`src/rtl/ccm_pipe.sv`:
```
// 3x3 colour correction matrix with signed offsets, clamp, and frame-synchronised coefficient banks; optional CCM_ROUND_EN adds round-half-up.
// Latency: 3 cycles dvi->dvo in both enable modes; one pixel per cycle.
// Backpressure: none; the pipeline always advances.
`ifndef DTYPE_WIDTH
`define DTYPE_WIDTH 4
`endif

module ccm_pipe #(
    parameter int PIXEL_WIDTH      = 10,
    parameter int COEFF_WIDTH      = 8,
    parameter int COEFF_FRAC_WIDTH = 5,
    parameter int OFFSET_WIDTH     = PIXEL_WIDTH + 1
) (
    input  logic                          clk,
    input  logic                          reset,
    input  logic                          enable,
    input  logic                          dvi,
    input  logic [`DTYPE_WIDTH-1:0]       dtypei,
    input  logic [PIXEL_WIDTH-1:0]        ri,
    input  logic [PIXEL_WIDTH-1:0]        gi,
    input  logic [PIXEL_WIDTH-1:0]        bi,
    input  logic [15:0]                   meta_datai,
    input  logic                          frame_start,
    input  logic                          coeff_we,
    input  logic [3:0]                    coeff_addr,
    input  logic [((COEFF_WIDTH > OFFSET_WIDTH) ? COEFF_WIDTH : OFFSET_WIDTH)-1:0] coeff_data,
    input  logic                          coeff_commit,
    output logic                          commit_pending,
    output logic                          dvo,
    output logic [`DTYPE_WIDTH-1:0]       dtypeo,
    output logic [PIXEL_WIDTH-1:0]        ro,
    output logic [PIXEL_WIDTH-1:0]        go,
    output logic [PIXEL_WIDTH-1:0]        bo,
    output logic [15:0]                   meta_datao
);

    localparam int PROD_W  = COEFF_WIDTH + PIXEL_WIDTH + 1;
    localparam int ACC_W   = PIXEL_WIDTH + COEFF_WIDTH + 3;
    localparam int SAT_LSB = PIXEL_WIDTH + COEFF_FRAC_WIDTH;
`ifdef CCM_ROUND_EN
    localparam int RND_I = 1 << (COEFF_FRAC_WIDTH - 1);
`else
    localparam int RND_I = 0;
`endif
    localparam logic signed [COEFF_WIDTH-1:0] COEFF_ONE = COEFF_WIDTH'(1 << COEFF_FRAC_WIDTH);

    logic signed [COEFF_WIDTH-1:0]  shd_m [9];
    logic signed [COEFF_WIDTH-1:0]  act_m [9];
    logic signed [OFFSET_WIDTH-1:0] shd_o [3];
    logic signed [OFFSET_WIDTH-1:0] act_o [3];
    logic                           copy;

    // A commit arriving together with frame_start is applied immediately.
    assign copy = frame_start && (commit_pending || coeff_commit);

    always_ff @(posedge clk) begin
        if (reset) begin
            for (int i = 0; i < 9; i++) begin
                shd_m[i] <= (i % 4 == 0) ? COEFF_ONE : '0;
                act_m[i] <= (i % 4 == 0) ? COEFF_ONE : '0;
            end
            for (int i = 0; i < 3; i++) begin
                shd_o[i] <= '0;
                act_o[i] <= '0;
            end
            commit_pending <= 1'b0;
        end else begin
            if (copy) begin
                for (int i = 0; i < 9; i++) act_m[i] <= shd_m[i];
                for (int i = 0; i < 3; i++) act_o[i] <= shd_o[i];
            end
            if (coeff_we) begin
                for (int i = 0; i < 9; i++)
                    if (coeff_addr == 4'(i)) shd_m[i] <= coeff_data[COEFF_WIDTH-1:0];
                for (int i = 0; i < 3; i++)
                    if (coeff_addr == 4'(i + 9)) shd_o[i] <= coeff_data[OFFSET_WIDTH-1:0];
            end
            if (copy)
                commit_pending <= 1'b0;
            else if (coeff_commit)
                commit_pending <= 1'b1;
        end
    end

    logic signed [PIXEL_WIDTH:0] pix_x [3];
    assign pix_x[0] = $signed({1'b0, ri});
    assign pix_x[1] = $signed({1'b0, gi});
    assign pix_x[2] = $signed({1'b0, bi});

    logic                           s1_vld, s1_en;
    logic [`DTYPE_WIDTH-1:0]        s1_dtype;
    logic [15:0]                    s1_meta;
    logic [PIXEL_WIDTH-1:0]         s1_pix  [3];
    logic signed [PROD_W-1:0]       s1_prod [9];
    logic signed [OFFSET_WIDTH-1:0] s1_off  [3];

    always_ff @(posedge clk) begin
        if (reset) begin
            s1_vld   <= 1'b0;
            s1_en    <= 1'b0;
            s1_dtype <= '0;
            s1_meta  <= '0;
            for (int i = 0; i < 3; i++) begin
                s1_pix[i] <= '0;
                s1_off[i] <= '0;
            end
            for (int k = 0; k < 9; k++) s1_prod[k] <= '0;
        end else begin
            s1_vld    <= dvi;
            s1_en     <= enable;
            s1_dtype  <= dtypei;
            s1_meta   <= meta_datai;
            s1_pix[0] <= ri;
            s1_pix[1] <= gi;
            s1_pix[2] <= bi;
            // Products index row-major: k = row*3 + col, col selects r/g/b.
            for (int k = 0; k < 9; k++)
                s1_prod[k] <= PROD_W'(act_m[k]) * PROD_W'(pix_x[k % 3]);
            for (int i = 0; i < 3; i++) s1_off[i] <= act_o[i];
        end
    end

    logic                      s2_vld, s2_en;
    logic [`DTYPE_WIDTH-1:0]   s2_dtype;
    logic [15:0]               s2_meta;
    logic [PIXEL_WIDTH-1:0]    s2_pix [3];
    logic signed [ACC_W-1:0]   s2_acc [3];

    always_ff @(posedge clk) begin
        if (reset) begin
            s2_vld   <= 1'b0;
            s2_en    <= 1'b0;
            s2_dtype <= '0;
            s2_meta  <= '0;
            for (int i = 0; i < 3; i++) begin
                s2_pix[i] <= '0;
                s2_acc[i] <= '0;
            end
        end else begin
            s2_vld   <= s1_vld;
            s2_en    <= s1_en;
            s2_dtype <= s1_dtype;
            s2_meta  <= s1_meta;
            for (int i = 0; i < 3; i++) begin
                s2_pix[i] <= s1_pix[i];
                s2_acc[i] <= ACC_W'(s1_prod[3*i]) + ACC_W'(s1_prod[3*i+1]) + ACC_W'(s1_prod[3*i+2])
                           + (ACC_W'(s1_off[i]) <<< COEFF_FRAC_WIDTH) + ACC_W'(RND_I);
            end
        end
    end

    function automatic logic [PIXEL_WIDTH-1:0] clamp(input logic signed [ACC_W-1:0] a);
        if (a[ACC_W-1])
            return '0;
        if (|a[ACC_W-2:SAT_LSB])
            return '1;
        return a[SAT_LSB-1:COEFF_FRAC_WIDTH];
    endfunction

    always_ff @(posedge clk) begin
        if (reset) begin
            dvo        <= 1'b0;
            dtypeo     <= '0;
            meta_datao <= '0;
            ro         <= '0;
            go         <= '0;
            bo         <= '0;
        end else begin
            dvo        <= s2_vld;
            dtypeo     <= s2_dtype;
            meta_datao <= s2_meta;
            ro         <= s2_en ? clamp(s2_acc[0]) : s2_pix[0];
            go         <= s2_en ? clamp(s2_acc[1]) : s2_pix[1];
            bo         <= s2_en ? clamp(s2_acc[2]) : s2_pix[2];
        end
    end

endmodule

```
`config.mk`:
```
export PLATFORM = asap7
export DESIGN_NAME = ccm_pipe
export DESIGN_NICKNAME = d
export VERILOG_FILES = /design/src/rtl/ccm_pipe.sv
export SDC_FILE = /design/constraint.sdc
export NUM_CORES = 2
export LEC_CHECK = 0
export BUFFER_PORTS_ARGS = -buffer_cell BUFx2_ASAP7_75t_R
export CAP_MARGIN = 20
export CORE_UTILIZATION = 31
export CORNER = BC
export CTS_BUF_LIST = BUFx16f_ASAP7_75t_R
export DETAILED_ROUTE_END_ITERATION = 10
export PLACE_DENSITY = 0.49
export RECOVER_POWER = 25
export SLEW_MARGIN = 10
export SYNTH_ARGS = -nofsm -noshare
export SYNTH_HDL_FRONTEND = slang
export SYNTH_SLANG_ARGS = --single-unit
```
`constraint.sdc`:
```
# times in ps, capacitances in fF
create_clock -name clk -period 732 [get_ports clk]
set_clock_uncertainty 20 [all_clocks]
set_input_delay 73.2 -clock clk [delete_from_list [all_inputs] [get_ports clk]]
set_output_delay 73.2 -clock clk [all_outputs]
set_load 2 [all_outputs]
```
Word-level counts from Yosys, hierarchy flattened
Memory sizes are Yosys's and may differ from the RTL's.
Index checks and enable logic that the tools add are counted.
{ "classes": {"add_sub_neg": 9, "multipliers": 9, "n_eq_ne": 11, "n_mux": 129, "n_bitwise": 45, "reduce_logical": 7} }
{ "op_table": {"columns": ["operator", "count"], "rows": [
  ["10-bit 2-to-1 mux", 21],
  ["8-bit by 11-bit multiplier with 19-bit output", 9],
  ["19-bit 2-to-1 mux", 9],
  ["8-bit 2-to-1 mux", 18],
  ["11-bit 2-to-1 mux", 9],
  ["1-bit 2-to-1 mux", 69],
  ["20-bit by 19-bit adder with 21-bit output", 3],
  ["21-bit by 16-bit adder with 21-bit output", 3],
  ["21-bit 2-to-1 mux", 3],
  ["19-bit by 19-bit adder with 20-bit output", 3],
  ["1-bit OR", 45],
  ["4-bit by 3-bit equality test with 1-bit output (second input constant)", 4],
  ["4-bit equality test (second input constant)", 4],
  ["5-bit OR reduction", 3],
  ["4-bit by 2-bit equality test with 1-bit output (second input constant)", 2],
  ["4-bit by 1-bit equality test with 1-bit output (second input constant)", 1],
  ["4-bit zero test", 1],
  ["2-bit OR reduction", 1],
  ["1-bit logical AND", 1],
  ["1-bit logical OR", 1]
]} }
{ "word_totals": {"register_bits": 96, "ramBits": 537, "memories": 9} }
{ "memory_table": {"columns": ["memory", "words", "width", "rd", "rd_clocked_by_memory_dff", "write_ports", "line", "source"], "rows": [
  ["s1_prod", 9, 19, 9, 0, 9, "94", "logic signed [PROD_W-1:0] s1_prod [9];"],
  ["act_m", 9, 8, 9, 0, 9, "48", "logic signed [COEFF_WIDTH-1:0] act_m [9];"],
  ["shd_m", 9, 8, 9, 0, 9, "47", "logic signed [COEFF_WIDTH-1:0] shd_m [9];"],
  ["s2_acc", 3, 21, 3, 0, 3, "127", "logic signed [ACC_W-1:0] s2_acc [3];"],
  ["act_o", 3, 11, 3, 0, 3, "50", "logic signed [OFFSET_WIDTH-1:0] act_o [3];"],
  ["s1_off", 3, 11, 3, 0, 3, "95", "logic signed [OFFSET_WIDTH-1:0] s1_off [3];"],
  ["+3 memories", null, null, null, null, null, null, null]
]} }

Depth between registers and ports, before layout
An unclocked memory read counts as a cell.
{ "logic_depth": {"word_depth": 8, "mapped_depth": 22, "depth_no_buf": 20} }

Worst setup path before layout
No wires, ideal clock.
{ "synth_timing": {"path_kind": "input-to-reg", "startpoint": "in gi[8]", "endpoint": "mem s1_prod[0][149] (netlist name)", "setup_ps": 15.0, "arrival_time_ps": 556.0, "t_required_ps": 697.0, "slack_ps": 141.0, "path_stages": 20, "path_buffers": 4, "cell_sequence": "BUFx3 > BUFx2 > BUFx2 > BUFx2 > AND2x2 > FAx1 > INVx1 > FAx1 > INVx1 > FAx1 > INVx1 > FAx1 > AO21x1 > AO211x2 > AO221x1 > NAND3x1 > OA211x2 > OR3x1 > XNOR2x2 > AND2x2"} }
{ "synth_rtl": {"columns": ["item", "line", "source"], "rows": [
  ["from (decl)", "20", "input logic [PIXEL_WIDTH-1:0] gi,"],
  ["to (decl)", "94", null]
]} }

==> results.sh <==
export IMPL_synth_seq_cells=615
export IMPL_fin_cells=5868
export IMPL_die_h_um=48.66
export IMPL_p_int_uw=2086
export IMPL_grt_max_degree=119
export IMPL_clock_path_buffers=3
export IMPL_finalMaxSlewViolations=62
export IMPL_tritoncts="done"
export IMPL_wire_per_inst_um=2.658
export IMPL_area_growth_pct=3.925
export IMPL_yosysWarnings=6
export IMPL_place_congestion=0.5816
export IMPL_finalPower_uw=2963
export IMPL_fp_dieW_um=48.66
export IMPL_worstSetupPathType="reg2reg"
export IMPL_switching_share=0.2958
export IMPL_leakage_uw=0.5050
export IMPL_core_mm2=0.002164
export IMPL_ant_nets=0
export IMPL_yosysUniqueCellTypes=45
export IMPL_synth_net_count=6009
export IMPL_grt_setup_unrepaired="false"
export IMPL_overflow=0
export IMPL_powerDensity_mw_per_mm2=4224
export IMPL_worst_slew_pin_slew_ps=481.7
export IMPL_std_cell_rows=172
export IMPL_cts_clk_slew_worst_paths_ps=14
export IMPL_crit_fanout=12
export IMPL_avgViaCountPerCell=7.096
export IMPL_nNetsFinal=6005
export IMPL_grt_pass1_wl_um=23350
export IMPL_dp_cells=5759
export IMPL_cap_violations=1
export IMPL_reg2reg_from="act_m[0][31]"
export IMPL_slew_headroom=-0.5053
export IMPL_crit_path_start_kind="register"
export IMPL_fin_tns_setup_ps=0
export IMPL_post_cts_resized=0
export IMPL_status="finished, violations left"
export IMPL_syn_inst=5415
export IMPL_n_antenna_cell=0
export IMPL_ir_drop_v=0.002237
export IMPL_wl_um=15600
export IMPL_clk_latency_ps=71
export IMPL_hold_class="reg2reg"
export IMPL_io_buffers=123
export IMPL_layout_commonest_cell="INVx1"
export IMPL_numCtsBuffers=36
export IMPL_fin_util=0.3241
export IMPL_startpoint="act_m[0][31]"
export IMPL_drive_gt1_frac=0.3522
export IMPL_synth_ff_type="DFFHQNx1"
export IMPL_io_pins=124
export IMPL_seq_power_share=0.459
export IMPL_cp_data_arrival_time_ps=623
export IMPL_ys_seq_area_frac=0.2657
export IMPL_critPathCaptureType="register"
export IMPL_vias=41640
export IMPL_hold_path_startpoint="s2_meta[7]"
export IMPL_p_clk_frac=0.340
export IMPL_async_flop_share=0
export IMPL_start_util=0.3119
export IMPL_cts_root_buf="BUFx16f"
export IMPL_violations="max-capacitance violations, max-slew violations"
export IMPL_drt_pass1_iter_count=4
export IMPL_drc=0
export IMPL_syn_area_per_cell_um2=0.1246
export IMPL_final_hold_viol_count=0
export IMPL_most_common_layout_cells="INVx1 (1037), AND2x2 (667), DFFHQNx1 (615)"
export IMPL_finalSetupViolCount=0
export IMPL_dieArea_mm2=0.002368
export IMPL_worstPathRequired_ps=768
export IMPL_switchingPower_uw=876.6
export IMPL_pwr_share_comb=0.200
export IMPL_grt_use_total=0.07885
export IMPL_cts_sinks=615
export IMPL_grt_pass1_vias=38750
export IMPL_fin_crit_sh=0.8021
export IMPL_netlist_area_um2=675.0
export IMPL_dp_hpwl_um=12280
export IMPL_drtIter0Drc=978
export IMPL_timing_fmax_mhz=1703
export IMPL_layout_min_cycle_time_ps=587.1
export IMPL_cts_max_level=2
==> area by class of cell <==
| type | count | area (um2) |
|---|---|---|
| sequential | 615 | 179.3 |
| inverter | 1038 | 45.43 |
| fill | 9978 | 1463 |
| timing repair buffer | 187 | 14.46 |
| clock buffer | 38 | 12.19 |
| tap | 431 | 12.57 |
| multi-input combinational | 3533 | 433.6 |
| clock inverter | 26 | 3.864 |
==> cell usage after synthesis, types with 3 or more instances <==
cell	number	area, um2
INVx1	1036	45.31
AND2x2	667	58.35
DFFHQNx1	615	179.3
FAx1	522	106.6
NOR2x1	436	38.14
XNOR2x2	331	53.09
BUFx2	226	16.48
NAND2x1	214	18.72
AO21x1	213	18.63
OA21x2	138	14.08
XOR2x2	138	22.13
AND3x1	135	11.81
MAJx2	125	16.40
OAI22x1	114	16.62
OA211x2	107	12.48
OR2x2	107	9.360
OR3x1	74	6.474
OAI21x1	35	4.082
AOI21x1	17	1.983
OA22x2	17	2.479
OR4x1	17	1.735
AO22x1	15	1.968
XNOR2x1	14	2.449
AND4x1	13	1.327
AO221x1	13	1.895
OA221x2	13	3.033
NOR3x1	11	1.764
AOI211x1	7	1.225
AO211x2	6	1.400
AOI22x1	6	0.8748
OA31x2	5	1.094
AO32x1	4	0.4666
OR5x1	4	0.4666
AND5x1	3	0.3499
BUFx3	3	0.2624
NAND3x1	3	0.4811
==> per-stage QoR <==
stage          area, um2  setup slack [ps]  hold slack, ps
6_report           701.4             144.9           7.766
5_1_grt            701.4             119.6           8.369
4_1_cts            701.2             148.1           3.613
3_5_place_dp       682.0             109.9           13.03
3_3_place_gp       682.0             114.5           12.84
2_1_floorplan      675.0             141.0           12.84
==> worst paths after layout <==
path / end / slack (ps) / depth (start not counted)
setup reg to reg: s1_prod[0][72] / 145 / 17
hold / removal: meta_datao[7] / 8 / 1
setup / recovery: s1_prod[0][72] / 145 / 17
hold reg to reg: meta_datao[7] / 8 / 1
==> cells by family (layout without fill, tap and decap cells) <==
group	Yosys count	in the layout	synth area share
simple gates	1685	1685	0.2209
buf+inv	1267	1289	0.09211
compound gates	717	717	0.1238
fa+ha+maj	647	647	0.1822
flops	615	615	0.2657
xor+xnor	484	484	0.1153
==> critical path, stage by stage (launching register included) <==
cell      delay, ps
DFFHQNx1         78
INVx1            43
FAx1             40
INVx1            16
FAx1             32
INVx1            15
FAx1             30
INVx1            15
FAx1             67
MAJx2            33
OA221x2          26
OA222x2          23
OR3x1            31
OA21x2           22
OA21x2           17
OAI22x1          11
XNOR2x2          25
AND2x2           14
==> repair_timing <==
action	4_1_cts	5_1_grt
setup buffers	0	0
hold buffers	44	0
hold endpoints to repair	22	0
==> power groups by stage <==
| stage | Combinational, uW | Clock, uW | Sequential, uW |
|---|---|---|---|
| floorplan | 520 | 0 | 1400 |
| global placement | 589 | 0 | 1400 |
| detailed placement | 591 | 0 | 1400 |
| CTS | 597 | 1020 | 1360 |
| global route | 623 | 1060 | 1360 |
| finish | 593 | 1010 | 1360 |
==> registers in the layout, indices dropped and copies added (netlist names), 33 cells and up <==
name and cells:
act_m 72, act_o 33, s1_off 33, s1_prod 168
s2_acc 48, shd_m 72, shd_o 33
==> per-layer routing <==
metal	GRT usage	wire length [um]	up-vias
M4	0.01220	881	138
M6	0	0	0
M7	0	0	-
M1	-	-	15440
M3	0.1608	7668	1503
M2	0.1998	6808	24560
M5	0.009685	239	0
(Power assumes the default switching activity.)
